$ cat src/rtl/lamp_sequencer.sv
// Lamp sequencer: one wrapping step counter with a clock prescaler and a synchronous clear.
// It drives two lamp groups in one of four modes: off, left chase, right chase or hazard.
// It sits between the turn/hazard controller and the LED outputs.
//
// Ports:
//   clock          in   1      system clock, rising edge
//   reset_n        in   1      asynchronous active-low reset
//   reset_counter  in   1      synchronous active-low clear of counters and lamp pattern
//   enable         in   1      1 = prescaler/step advance, 0 = hold
//   mode           in   2      00 off, 01 left chase, 10 right chase, 11 hazard
//   step_count     out  CW     current step, 0..PERIOD-1
//   wrap           out  1      one-clock pulse after the step PERIOD-1 -> 0 transition
//   left_lamps     out  LAMPS  left group, bit 0 innermost
//   right_lamps    out  LAMPS  right group, bit 0 innermost
module lamp_sequencer #(
  parameter int unsigned LAMPS    = 3,
  parameter int unsigned PERIOD   = 7,
  parameter int unsigned TICK_DIV = 1,
  localparam int unsigned CW      = $clog2(PERIOD)
) (
  input  logic             clock,
  input  logic             reset_n,
  input  logic             reset_counter,
  input  logic             enable,
  input  logic [1:0]       mode,
  output logic [CW-1:0]    step_count,
  output logic             wrap,
  output logic [LAMPS-1:0] left_lamps,
  output logic [LAMPS-1:0] right_lamps
);

  // Keep the prescaler at least one bit wide even when TICK_DIV is 1.
  localparam int unsigned DW = (TICK_DIV > 1) ? $clog2(TICK_DIV) : 1;
  // The chase phase has LAMPS+1 states: 0..LAMPS lamps lit.
  localparam int unsigned PW = $clog2(LAMPS + 1);

  localparam logic [DW-1:0] DivLast   = DW'(TICK_DIV - 1);
  localparam logic [CW-1:0] StepLast  = CW'(PERIOD - 1);
  localparam logic [PW-1:0] PhaseLast = PW'(LAMPS);

  typedef enum logic [1:0] {
    ModeOff    = 2'b00,
    ModeLeft   = 2'b01,
    ModeRight  = 2'b10,
    ModeHazard = 2'b11
  } mode_e;

  mode_e           mode_q;
  logic [DW-1:0]   div_q;
  logic [PW-1:0]   phase_q;
  logic [PW-1:0]   phase_next;
  logic [LAMPS-1:0] init_pattern;
  logic [LAMPS-1:0] chase_pattern;
  logic            load;
  logic            tick;

  // Lowest p bits set.
  function automatic logic [LAMPS-1:0] thermometer(input logic [PW-1:0] p);
    logic [LAMPS-1:0] t;
    t = '0;
    for (int i = 0; i < int'(LAMPS); i++) begin
      t[i] = (i < int'(p));
    end
    return t;
  endfunction

  assign phase_next    = (phase_q == PhaseLast) ? '0 : phase_q + PW'(1);
  assign chase_pattern = thermometer(phase_next);
  assign init_pattern  = (mode == 2'b11) ? '1 : '0;

  // A mode change restarts the sequence exactly like a clear.
  assign load = !reset_counter || (mode != mode_q);
  assign tick = enable && (div_q == DivLast);

  always_ff @(posedge clock or negedge reset_n) begin
    if (!reset_n) begin
      mode_q      <= ModeOff;
      div_q       <= '0;
      phase_q     <= '0;
      step_count  <= '0;
      wrap        <= 1'b0;
      left_lamps  <= '0;
      right_lamps <= '0;
    end else if (load) begin
      mode_q      <= mode_e'(mode);
      div_q       <= '0;
      phase_q     <= '0;
      step_count  <= '0;
      wrap        <= 1'b0;
      left_lamps  <= init_pattern;
      right_lamps <= init_pattern;
    end else if (tick) begin
      div_q      <= '0;
      step_count <= (step_count == StepLast) ? '0 : step_count + CW'(1);
      wrap       <= (step_count == StepLast);
      unique case (mode_q)
        ModeOff: begin
          left_lamps  <= '0;
          right_lamps <= '0;
        end
        ModeLeft: begin
          phase_q     <= phase_next;
          left_lamps  <= chase_pattern;
          right_lamps <= '0;
        end
        ModeRight: begin
          phase_q     <= phase_next;
          left_lamps  <= '0;
          right_lamps <= chase_pattern;
        end
        ModeHazard: begin
          left_lamps  <= ~left_lamps;
          right_lamps <= ~right_lamps;
        end
      endcase
    end else begin
      // Enabled between ticks advances the prescaler; disabled holds it.
      if (enable) begin
        div_q <= div_q + DW'(1);
      end
      wrap <= 1'b0;
    end
  end

endmodule

$ cat config.mk
export PLATFORM = ihp-sg13g2
export DESIGN_NAME = lamp_sequencer
export DESIGN_NICKNAME = d
export VERILOG_FILES = /design/src/rtl/lamp_sequencer.sv
export SDC_FILE = /design/constraint.sdc
export NUM_CORES = 1
export LEC_CHECK = 0
export BUFFER_PORTS_ARGS = -buffer_cell sg13g2_buf_4
export CORE_UTILIZATION = 40
export DETAILED_ROUTE_END_ITERATION = 8
export PLACE_DENSITY = 0.7
export SETUP_SLACK_MARGIN = 0.02
export SYNTH_ARGS = -nofsm -noshare
export SYNTH_HDL_FRONTEND = slang
export SYNTH_SLANG_ARGS = --single-unit
export TNS_END_PERCENT = 5
$ cat constraint.sdc
create_clock -name clock -period 1.05 [get_ports clock]
set_clock_uncertainty 0.05 [all_clocks]
set_input_delay 0.21 -clock clock [delete_from_list [all_inputs] [get_ports clock]]
set_output_delay 0.21 -clock clock [all_outputs]
set_load 0.05 [all_outputs]
Word level (Yosys, flattened, before mapping)
Index checks and enable logic that the tools add are counted.
Word-level totals
  register bits after elaboration: 15
  bits in latches: 0
  bits in writable memories: 0
  memory bits (read-only): 0
  input port bits: 6
  output and inout bits: 10
  word-level logic and storage cells: 53
  memories kept: 0
Cells by class
  $add $sub $neg: 3
  $mul: 0
  div/mod/pow operators: 0
  order comparisons: 3
  eq/ne operators: 7
  shift operators: 0
  multiplexer cells: 19
  bitwise logic cells: 3
  reduce and logical (&&, ||, !) cells: 11
Operator list (number)
  3-bit two-way mux: 8
  3-bit one-hot mux with 3 select lines: 2
  2-bit equality test, second input constant: 4
  2-bit two-way mux: 4
  3-bit NOT: 2
  2-bit OR reduction: 3
  1-bit two-way mux: 5
  1-bit by 2-bit less-than comparator with 1-bit output, first input constant: 2
  2-bit nonzero test: 2
  3-bit by 1-bit adder with 3-bit output, second input constant: 1
  3-bit equality test, second input constant: 1
  3-bit nonzero test: 1
  2-bit by 1-bit adder with 2-bit output, second input constant: 1
  2-bit by 1-bit equality test with 1-bit output, second input constant: 1
  2-bit zero test: 1
  2-bit less-than comparator, first input constant: 1
  2-bit != test: 1
  2-bit AND reduction: 1
  1-bit adder, second input constant: 1
  1-bit logical AND: 1
  1-bit zero test: 1
  1-bit logical OR: 1
  1-bit NOT: 1

Logic depth before layout (Yosys ltp)
Gate-level depths: netlist (run 1).
  depth in word-level cells: 6
  mapped depth: 5
  mapped depth without buffers: 4

Worst setup path after synthesis (run 1)
Ideal clock, no wire load.
  path kind: input -> register
  start: in mode[1]
  end: reg left_lamps[1]
  setup time: 0.129 ns
  data arrival time: 0.664 ns
  data required time: 0.871 ns
  setup slack: 0.207 ns
  stages: 4
  buffers on the path: 0
  path through: xnor2_1 > and4_2 > nand2b_1 > a22oi_1
Between the ends
  cells in the longest elaborated chain, start to end: 3
  elaborated cells between the ends (all ways): 6
  classes of those cells: eq/ne: 2; mux: 2; reduce/logical: 2
RTL lines
  from (decl): line 25  | input logic [1:0] mode,
  2-bit equality test / 2-bit != test (equally long branches): line 69, 72
  3-bit two-way mux / 1-bit logical OR (equally long branches): line 69, 72
  3-bit two-way mux / 2-bit nonzero test (equally long branches)
  to (signal assigned): line 90  | left_lamps <= init_pattern;
  to (signal assigned): line 103  | left_lamps <= chase_pattern;
  to (signal assigned): line 112  | left_lamps <= ~left_lamps;
  to (decl): line 28  | output logic [LAMPS-1:0] left_lamps,
Several ways; a longest one is shown, not always the timed one.
A chain may end at the register's enable or synchronous reset.

Worst setup path after layout (run 1)
  start: reg mode_q[1]
  end: reg right_lamps[1]
Between the ends
  cells in the longest elaborated chain, start to end: 5
  elaborated cells between the ends (all ways): 11
  classes of those cells: eq/ne: 4; mux: 3; reduce/logical: 4
RTL lines
  from (decl): line 48  | mode_e mode_q;
  from (signal assigned): line 77  | mode_q <= ModeOff;
  from (signal assigned): line 85  | mode_q <= mode_e'(mode);
  2-bit by 1-bit equality test with 1-bit output / 2-bit zero test (equally long branches): line 96  | unique case (mode_q)
  2-bit OR reduction (no source line)
  3-bit one-hot mux with 3 select lines: line 96
  3-bit two-way mux: line 92  | end else if (tick) begin
  3-bit two-way mux: line 84  | end else if (load) begin
  to (signal assigned): line 91  | right_lamps <= init_pattern;
  to (signal assigned): line 109  | right_lamps <= chase_pattern;
  to (signal assigned): line 113  | right_lamps <= ~right_lamps;
  to (decl): line 29  | output logic [LAMPS-1:0] right_lamps
Several ways; a longest one is shown, not always the timed one. The select of a mux whose other input is x is not followed.

==> results of run 1 <==
per-layer routing:
metal,global-route usage,routed length [µm],vias to the layer above,share of wire
Metal3,0.05908,1031,7,0.39
Metal2,0.1147,1555,325,0.59
Metal4,0,36,0,0.014
Metal1,-,-,399,-
Metal5,0,0,-,0
cell usage after synthesis:
cell           instances  area share
dfrbpq_1              15        0.47
nand2_1               10       0.046
o21ai_1                9       0.052
inv_1                  8       0.028
a22oi_1                7       0.048
nor2b_1                7       0.040
a21oi_1                6       0.034
nand2b_1               4       0.023
a21o_1                 3       0.024
and3_1                 3       0.024
nand3_1                3       0.017
nand3b_1               3       0.024
nor2_1                 3       0.014
xnor2_1                3       0.028
xor2_1                 3       0.028
and2_1                 2       0.011
buf_2                  2       0.011
buf_8                  2       0.030
and4_2                 1       0.010
buf_1                  1      0.0046
buf_4                  1      0.0092
dlygate4sd2_1          1      0.0092
nand4_1                1      0.0069
nor3_1                 1      0.0057
nor4_1                 1      0.0069
report_power, final:
part | internal, mW | switching, mW
sequential | 0.800 | 0.0148
clock | 0.0967 | 0.122
combinational | 0.0702 | 0.102
total | 0.967 | 0.238
cell type report:
class / instances / area [µm²] / area share
Sequential cell: 15 / 734.8 / 0.4026
Multi-Input combinational cell: 70 / 704.0 / 0.3857
Timing Repair Buffer: 25 / 292.1 / 0.1600
Clock buffer: 5 / 45.36 / 0.02485
Inverter: 8 / 43.55 / 0.02386
Clock inverter: 1 / 5.443 / 0.002982
metrics by stage:
stage               cells    util  hold WS, ns
finish                124  0.4837      0.07797
global route          124  0.4837      0.05453
CTS                   124  0.4822      0.06984
detailed placement    118  0.4688       0.2313
global placement      118  0.4688       0.2221
floorplan             100       -       0.2104
flip-flops by register name, indices dropped and copies added (netlist names):
register and count:
div_q 1, mode_q 2, wrap 1, left_lamps 3
right_lamps 3, step_count 3, phase_q 2
logic make-up (layout without fill, tap and decap cells):
kind of cell,count (synthesis),in the layout,synth area share
and+or+nand+nor,39,39,0.2297
AOI/OAI and AO/OA,25,25,0.1583
DFF,15,15,0.4651
buffers and inverters,15,39,0.09186
xor gates and xnor gates,6,6,0.05512
worst max-delay path, delay by kind of cell (launching register included):
kind,cells,cell delay (ns)
buffers and inverters,1,0.13
DFF,1,0.21
and+or+nand+nor,2,0.25
AOI/OAI and AO/OA,2,0.16
worst paths after layout:
| path | start | end | slack [ns] | depth (start not counted) |
|---|---|---|---|---|
| worst min-delay path | mode[0] | mode_q[0]$_DFFE_PN0P_ | 0.08 | 1 |
| worst max register to register | mode_q[1]$_DFFE_PN0P_ | right_lamps[1]$_DFFE_PN0P_ | 0.11 | 5 |
| worst min register to register | div_q$_DFFE_PN0P_ | div_q$_DFFE_PN0P_ | 0.24 | 2 |
| max in group asynchronous | reset_n | step_count[0]$_DFFE_PN0P_ | 0.52 | 2 |
| worst max-delay path | mode_q[1]$_DFFE_PN0P_ | right_lamps[1]$_DFFE_PN0P_ | 0.11 | 5 |
| min in group asynchronous | reset_n | wrap$_DFF_PN0_ | 0.16 | 1 |
==> results.py, run 1 <==
metrics = {
    "run_status": {
        "status": "finished, final reports clean",
    },
    "finish": {
        "nFillCells": 237,
        "diodes": 0,
        "final_cell_area_mm2": 0.001825,
        "final_cell_mix": "15 x dfrbpq_1, 15 x buf_4, 10 x nand2_1",
        "final_nets": 131,
        "syn_to_final_growth_pct": 15.50,
        "drive_gt1_frac": 0.1855,
    },
    "placement": {
        "port_buffers": 15,
        "routabilityCongestion": 0.4509,
        "hpwl_um": 2090,
        "dp_slack_ns": 0.04923,
        "placed_area_mm2": 0.001769,
    },
    "floorplan": {
        "rows": 16,
        "core_mm2": 0.003774,
        "die_h_um": 97.86,
        "dieArea_mm2": 0.009576,
        "initial_core_util": 0.4187,
        "taps": 0,
        "pin_count": 16,
        "die_w_um": 97.86,
    },
    "logic_synthesis": {
        "ys_ff_latch": 15,
        "yosys_warnings": 1,
        "synth.cell_area_mm2": 0.001580,
        "syn-num-nets": 106,
        "netlist_instances": 100,
        "synth_seq_area_share": 0.4651,
        "ys_types": 25,
        "syn_area_per_cell_um2": 15.80,
    },
    "global_route": {
        "grtUsageTotal": 0.04160,
        "grt_pass1_wl_um": 4276,
        "antenna_found_initial": 0,
        "grt_pass1_vias": 750,
        "grt.overflow.total": 0,
        "grt_start_max_net_pins": 8,
    },
    "detailed_routing": {
        "viasPerCell": 5.895,
        "dr.pass1.iters": 4,
        "dr_total_vias": 731,
        "drtIter0Drc": 64,
        "drc_errors": 0,
        "routed_wirelength_um": 2623,
        "wl_per_cell_um": 21.15,
        "antenna_left": 0,
    },
    "timing": {
        "fin_ws_ns": 0.1087,
        "slew_headroom": 0.9195,
        "period_needed_ns": 0.9413,
        "finalMaxSlewViolations": 0,
        "worstMarginPinSlew_ns": 0.2017,
        "tns_ns": 0,
        "drv_fanout": 0,
        "fmax_mhz": 1062,
        "final_hold_viol_count": 0,
        "setup_viol": 0,
        "rsz0062_at_grt": "false",
        "fin_crit_sh": 0.8965,
    },
    "worst_setup_path": {
        "cp_max_fo": 6,
        "crit_chain": "buf_1 > nor2b_2 > nor2b_1 > o21ai_1 > a22oi_1",
        "slowest_delay_ns": 0.21,
        "cp-end-kind": "flip-flop",
        "crit_type": "reg -> reg",
        "cp-start-kind": "flip-flop",
        "crit_slowest_cell": "dfrbpq_1",
        "cp.required_ns": 1.05,
        "arrival_ns": 0.94,
    },
    "clock_tree": {
        "h-tree-depth": 2,
        "cts_made_buffers": 5,
        "cts_tree": "built",
        "worstSkewPairLatency_ns": 0.18,
        "clkSlewWorstSetupHoldPaths_ns": 0.05,
        "post_cts_resized": 0,
        "cts_sinks": 15,
        "cts_buffer_depth": 2,
        "cts_setup_buffers": 0,
        "hold_buffers": 0,
        "cts-root-buf": "buf_2",
    },
    "power_and_ir_drop": {
        "max-vdd-ir-drop_v": 0.002597,
        "p_leak_nw": 129.3,
        "total_power_mw": 1.206,
        "powerDensity_mw_per_mm2": 660.6,
    },
    "hold_path": {
        "hold_class": "in -> reg",
    },
    "flow_run": {
        "maxCapViolations": 0,
    },
}
Note: power is estimated with default switching activity, not from simulation.
==> inputs of run 2 (changes only) <==
--- a/config.mk
+++ b/config.mk
@@ -6,8 +6,9 @@
 export NUM_CORES = 1
 export LEC_CHECK = 0
 export BUFFER_PORTS_ARGS = -buffer_cell sg13g2_buf_4
-export CORE_UTILIZATION = 40
+export CORE_AREA = 18 18 81 84
 export DETAILED_ROUTE_END_ITERATION = 8
+export DIE_AREA = 0 0 99 102
 export PLACE_DENSITY = 0.7
 export SETUP_SLACK_MARGIN = 0.02
 export SYNTH_ARGS = -nofsm -noshare
==> results.py, run 2 (synthesis gave the netlist of run 1 again) <==
metrics = {
    "run_status": {
        "status": "finished, final reports clean",
    },
    "floorplan": {
        "initial_core_util": 0.3941,
        "die_h_um": 102,
        "core_mm2": 0.004010,
        "pin_count": 16,
        "dieArea_mm2": 0.01010,
        "taps": 0,
        "rows": 17,
        "die_w_um": 99,
    },
    "power_and_ir_drop": {
        "p_leak_nw": 146.4,
        "max-vdd-ir-drop_v": 0.006898,
        "switching_share": 0.1982,
        "p_clk_frac": 0.182,
        "combPwrFrac": 0.141,
        "power.internal_mw": 0.9692,
        "power_switching_mw": 0.2397,
        "powerDensity_mw_per_mm2": 665.0,
        "p_seq_frac": 0.677,
    },
    "detailed_routing": {
        "drc_errors": 0,
        "dr.pass1.iters": 4,
        "routedLengthmetal2_um": 1531,
        "antenna_left": 0,
        "wl_metal3_um": 1091,
        "routed_wirelength_um": 2693,
        "wl_per_cell_um": 22.07,
        "wl_metal4_um": 70,
        "dr_total_vias": 778,
        "drtIter0Drc": 48,
        "viasPerCell": 6.377,
    },
    "clock_tree": {
        "h-tree-depth": 2,
        "hold_buffers": 0,
        "clkSlewWorstSetupHoldPaths_ns": 0.06,
        "cts_made_buffers": 5,
        "cts-root-buf": "buf_2",
        "cts_tree": "built",
        "cts_buffer_depth": 2,
        "cts_setup_buffers": 0,
        "cts_sinks": 15,
        "worstSkewPairLatency_ns": 0.18,
    },
    "timing": {
        "final_hold_viol_count": 0,
        "drv_fanout": 0,
        "fin_ws_ns": 0.08156,
        "worstMarginPinSlew_ns": 0.1843,
        "finalMaxSlewViolations": 0,
        "slew_headroom": 0.9265,
        "tns_ns": 0,
        "fin_crit_sh": 0.9223,
        "rsz0062_at_grt": "false",
        "fmax_mhz": 1033,
        "setup_viol": 0,
        "period_needed_ns": 0.9684,
    },
    "global_route": {
        "grt_start_max_net_pins": 9,
        "grt_pass1_vias": 763,
        "grtUsageTotal": 0.04245,
        "antenna_found_initial": 0,
        "grt_pass1_wl_um": 4629,
        "grt.overflow.total": 0,
    },
    "placement": {
        "hpwl_um": 2128,
        "port_buffers": 15,
        "dp_slack_ns": 0.02027,
        "routabilityCongestion": 0.4543,
    },
    "flow_run": {
        "maxCapViolations": 0,
    },
    "finish": {
        "syn_to_final_growth_pct": 15.04,
        "reg_top3": "left_lamps x3, right_lamps x3, step_count x3",
        "layout_commonest_cell": "buf_4",
        "drive_gt1_frac": 0.2131,
        "multi_input_area_um2": 700.4,
        "final_cell_mix": "16 x buf_4, 13 x dfrbpq_1, 10 x nand2_1, 9 x inv_1, 9 x o21ai_1",
        "nFillCells": 247,
        "final_nets": 129,
        "diodes": 0,
        "seq_area_um2": 738.5,
    },
    "worst_setup_path": {
        "cp-end-kind": "flip-flop",
        "cp.required_ns": 1.05,
        "cp-start-kind": "flip-flop",
        "reg2reg_slack_ns": 0.08,
        "arrival_ns": 0.96,
        "cp_max_fo": 7,
        "crit_type": "reg -> reg",
    },
    "hold_path": {
        "hold_class": "in -> reg",
    },
}
-- run 2: path summary, 6_finish.rpt --
path	from	endpoint	cells past startpoint
min in group asynchronous	reset_n	mode_q[1]$_DFFE_PN0P_	1
max in group asynchronous	reset_n	step_count[0]$_DFFE_PN0P_	2
worst max register to register	mode_q[0]$_DFFE_PN0P_	right_lamps[2]$_DFFE_PN0P_	4
worst min-delay path	mode[0]	mode_q[0]$_DFFE_PN0P_	1
worst max-delay path	mode_q[0]$_DFFE_PN0P_	right_lamps[2]$_DFFE_PN0P_	4
worst min register to register	div_q$_DFFE_PN0P_	div_q$_DFFE_PN0P_	2
-- run 2: what timing repair did --
| action | CTS | global route |
|---|---|---|
| endpoints found under the hold margin | 0 | 0 |
| endpoints found under the setup margin | 0 | 12 |
| resized for setup | 0 | 3 |
-- run 2: layout make-up --
type | count | area share
inverters | 8 | 0.02395
clock buffers | 5 | 0.02495
multi-input cells | 70 | 0.3852
clock inverters | 1 | 0.002994
repair buffers | 23 | 0.1567
flip-flops and latches | 15 | 0.4062
-- run 2: per-stage QoR --
step | util | power (mW) | area, µm² | hold slack [ns] | cells
floorplan | - | 0.9394 | 1580 | 0.2104 | 100
global placement | 0.4398 | 0.9930 | 1764 | 0.2216 | 116
detailed placement | 0.4398 | 0.9965 | 1764 | 0.2434 | 116
CTS | 0.4525 | 1.212 | 1814 | 0.07306 | 122
global route | 0.4534 | 1.259 | 1818 | 0.05741 | 122
finish | 0.4534 | 1.209 | 1818 | 0.07738 | 122
-- run 2: layer usage --
layer | up-vias | GRT usage | share of wire
Metal1 | 396 | - | -
Metal2 | 364 | 0.1180 | 0.57
Metal3 | 18 | 0.05797 | 0.41
Metal4 | 0 | 0 | 0.026
Metal5 | - | 0 | 0
-- run 2: critical path, stage by stage, from the launching register on --
cell and delay [ns]:
dfrbpq_2 0.23, xnor2_1 0.13, and4_2 0.25, a21o_1 0.10, a22oi_1 0.07
-- run 2: power by group through the flow --
stage / Clock [mW] / Sequential (mW) / Combinational (mW)
finish: 0.220 / 0.819 / 0.170
global route: 0.252 / 0.821 / 0.185
CTS: 0.225 / 0.817 / 0.170
detailed placement: 0 / 0.828 / 0.169
global placement: 0 / 0.827 / 0.166
floorplan: 0 / 0.860 / 0.0796
==> inputs of run 3 (changes only) <==
==> constraint.sdc (replaced) <==
create_clock -name clock -period 1.05 [get_ports clock]
set_clock_uncertainty 0.05 [all_clocks]
set_input_delay 0.105 -clock clock [delete_from_list [all_inputs] [get_ports clock]]
set_output_delay 0.105 -clock clock [all_outputs]
set_load 0.05 [all_outputs]
==> results.py, run 3 (synthesis gave the netlist of run 1 again) <==
metrics = {
    "run_status": {
        "status": "finished, final reports clean",
    },
    "floorplan": {
        "initial_core_util": 0.3941,
        "pin_count": 16,
        "dieArea_mm2": 0.01010,
        "die_w_um": 99,
        "die_h_um": 102,
        "rows": 17,
        "core_mm2": 0.004010,
        "taps": 0,
    },
    "worst_setup_path": {
        "crit_end": "right_lamps[2]$_DFFE_PN0P_",
        "reg2reg_slack_ns": 0.09,
        "arrival_ns": 0.97,
        "timing.rr.start": "mode_q[1]$_DFFE_PN0P_",
        "cp-end-kind": "flip-flop",
        "slowest_delay_ns": 0.25,
        "r2r-end": "right_lamps[2]$_DFFE_PN0P_",
        "cp_max_fo": 6,
        "crit_slowest_cell": "and4_2",
        "crit_type": "reg -> reg",
        "cp-start-kind": "flip-flop",
        "r2r_cells": 4,
        "crit_chain": "xnor2_1 > and4_2 > a21o_1 > a22oi_1",
        "cp-startpoint": "mode_q[1]$_DFFE_PN0P_",
        "cp.required_ns": 1.06,
    },
    "global_route": {
        "grt.overflow.total": 0,
        "grt_pass1_wl_um": 4593,
        "grt_start_max_net_pins": 9,
        "grtUsageTotal": 0.04328,
        "grt_pass1_vias": 747,
        "antenna_found_initial": 0,
    },
    "power_and_ir_drop": {
        "power.internal_mw": 0.9749,
        "p_leak_nw": 140.5,
        "powerDensity_mw_per_mm2": 654.5,
        "power_switching_mw": 0.2494,
        "combPwrFrac": 0.144,
        "switching_share": 0.2037,
        "p_clk_frac": 0.187,
        "p_seq_frac": 0.669,
        "max-vdd-ir-drop_v": 0.003348,
    },
    "clock_tree": {
        "clkSlewWorstSetupHoldPaths_ns": 0.05,
        "cts_sinks": 15,
        "cts_tree": "built",
        "worstSkewPairLatency_ns": 0.19,
        "cts_buffer_depth": 2,
        "h-tree-depth": 2,
        "cts-root-buf": "buf_2",
        "cts_made_buffers": 5,
    },
    "timing": {
        "fmax_mhz": 1042,
        "slew_headroom": 0.9317,
        "fin_crit_sh": 0.9144,
        "worstMarginPinSlew_ns": 0.1712,
        "period_needed_ns": 0.9601,
        "drv_fanout": 0,
        "rsz0062_at_grt": "false",
        "final_hold_viol_count": 0,
        "tns_ns": 0,
        "setup_viol": 0,
        "finalMaxSlewViolations": 0,
    },
    "detailed_routing": {
        "antenna_left": 0,
        "routed_wirelength_um": 2730,
        "dr.pass1.iters": 4,
        "dr_total_vias": 750,
        "wl_per_cell_um": 21.67,
        "viasPerCell": 5.952,
        "drtIter0Drc": 53,
        "drc_errors": 0,
    },
    "finish": {
        "diodes": 0,
        "syn_to_final_growth_pct": 18.37,
        "layout_commonest_cell": "buf_4",
        "reg_top3": "left_lamps x3, right_lamps x3, step_count x3",
        "fin_util": 0.4665,
        "final_cell_mix": "15 x buf_4, 13 x dfrbpq_1, 10 x nand2_1, 9 x inv_1, 9 x o21ai_1",
        "final_nets": 133,
        "drive_gt1_frac": 0.2143,
    },
    "hold_path": {
        "hold_class": "in -> reg",
    },
    "placement": {
        "port_buffers": 15,
        "routabilityCongestion": 0.4546,
        "hpwl_um": 2094,
    },
    "flow_run": {
        "maxCapViolations": 0,
    },
}
## run 3: power by group through the flow
stage	sequential, mW	combinational (mW)	clock (mW)
global route	0.820	0.194	0.270
finish	0.819	0.176	0.229
global placement	0.827	0.165	0
detailed placement	0.828	0.168	0
floorplan	0.860	0.0796	0
CTS	0.817	0.173	0.239
## run 3: area by class of cell
class | instances | area, µm²
inverter | 8 | 43.55
timing repair buffer | 27 | 337.5
clock buffer | 5 | 45.36
sequential | 15 | 738.5
clock inverter | 1 | 5.443
multi-input combinational | 70 | 700.4
fill | 256 | 2139
## run 3: through the flow
step / instances / hold slack [ns] / instance area, µm² / total power, mW / setup WS (ns)
6_report: 126 / 0.07465 / 1871 / 1.224 / 0.08987
5_1_grt: 126 / 0.06149 / 1871 / 1.284 / 0.02505
4_1_cts: 124 / 0.0003554 / 1840 / 1.228 / 0.03748
3_5_place_dp: 116 / 0.1660 / 1756 / 0.9957 / 0.06306
3_3_place_gp: 116 / 0.1656 / 1756 / 0.9926 / 0.09459
2_1_floorplan: 100 / 0.1137 / 1580 / 0.9394 / 0.2122
## run 3: what timing repair did
action                                  CTS  global route
resized for setup                         0             5
hold buffers                              2             1
setup buffers                             0             1
endpoints found under the setup margin    0            10
hold endpoints to repair                  2             1
## run 3: how the worst min path moves through the flow
stage	start	to	cells past startpoint
global placement	mode[1]	mode_q[1]$_DFFE_PN0P_	1
detailed placement	mode[1]	mode_q[1]$_DFFE_PN0P_	1
finish	reset_counter	wrap$_DFF_PN0_	3
global route	reset_n	mode_q[0]$_DFFE_PN0P_	1
CTS	enable	div_q$_DFFE_PN0P_	2
floorplan	enable	div_q$_DFFE_PN0P_	1
## run 3: per-layer routing
layer / routed length [µm] / track usage / vias to the layer above
Metal1: - / - / 401
Metal2: 1563 / 0.1161 / 339
Metal3: 1138 / 0.06243 / 10
Metal4: 27 / 0 / 0
Metal5: 0 / 0 / -
## run 3: worst max-delay path, delay by kind of cell, from the launching register on
family / cells / cell delay (ns)
AND/OR/NAND/NOR: 1 / 0.25
flip-flops: 1 / 0.22
AO/OA/AOI/OAI: 2 / 0.17
XOR/XNOR: 1 / 0.15
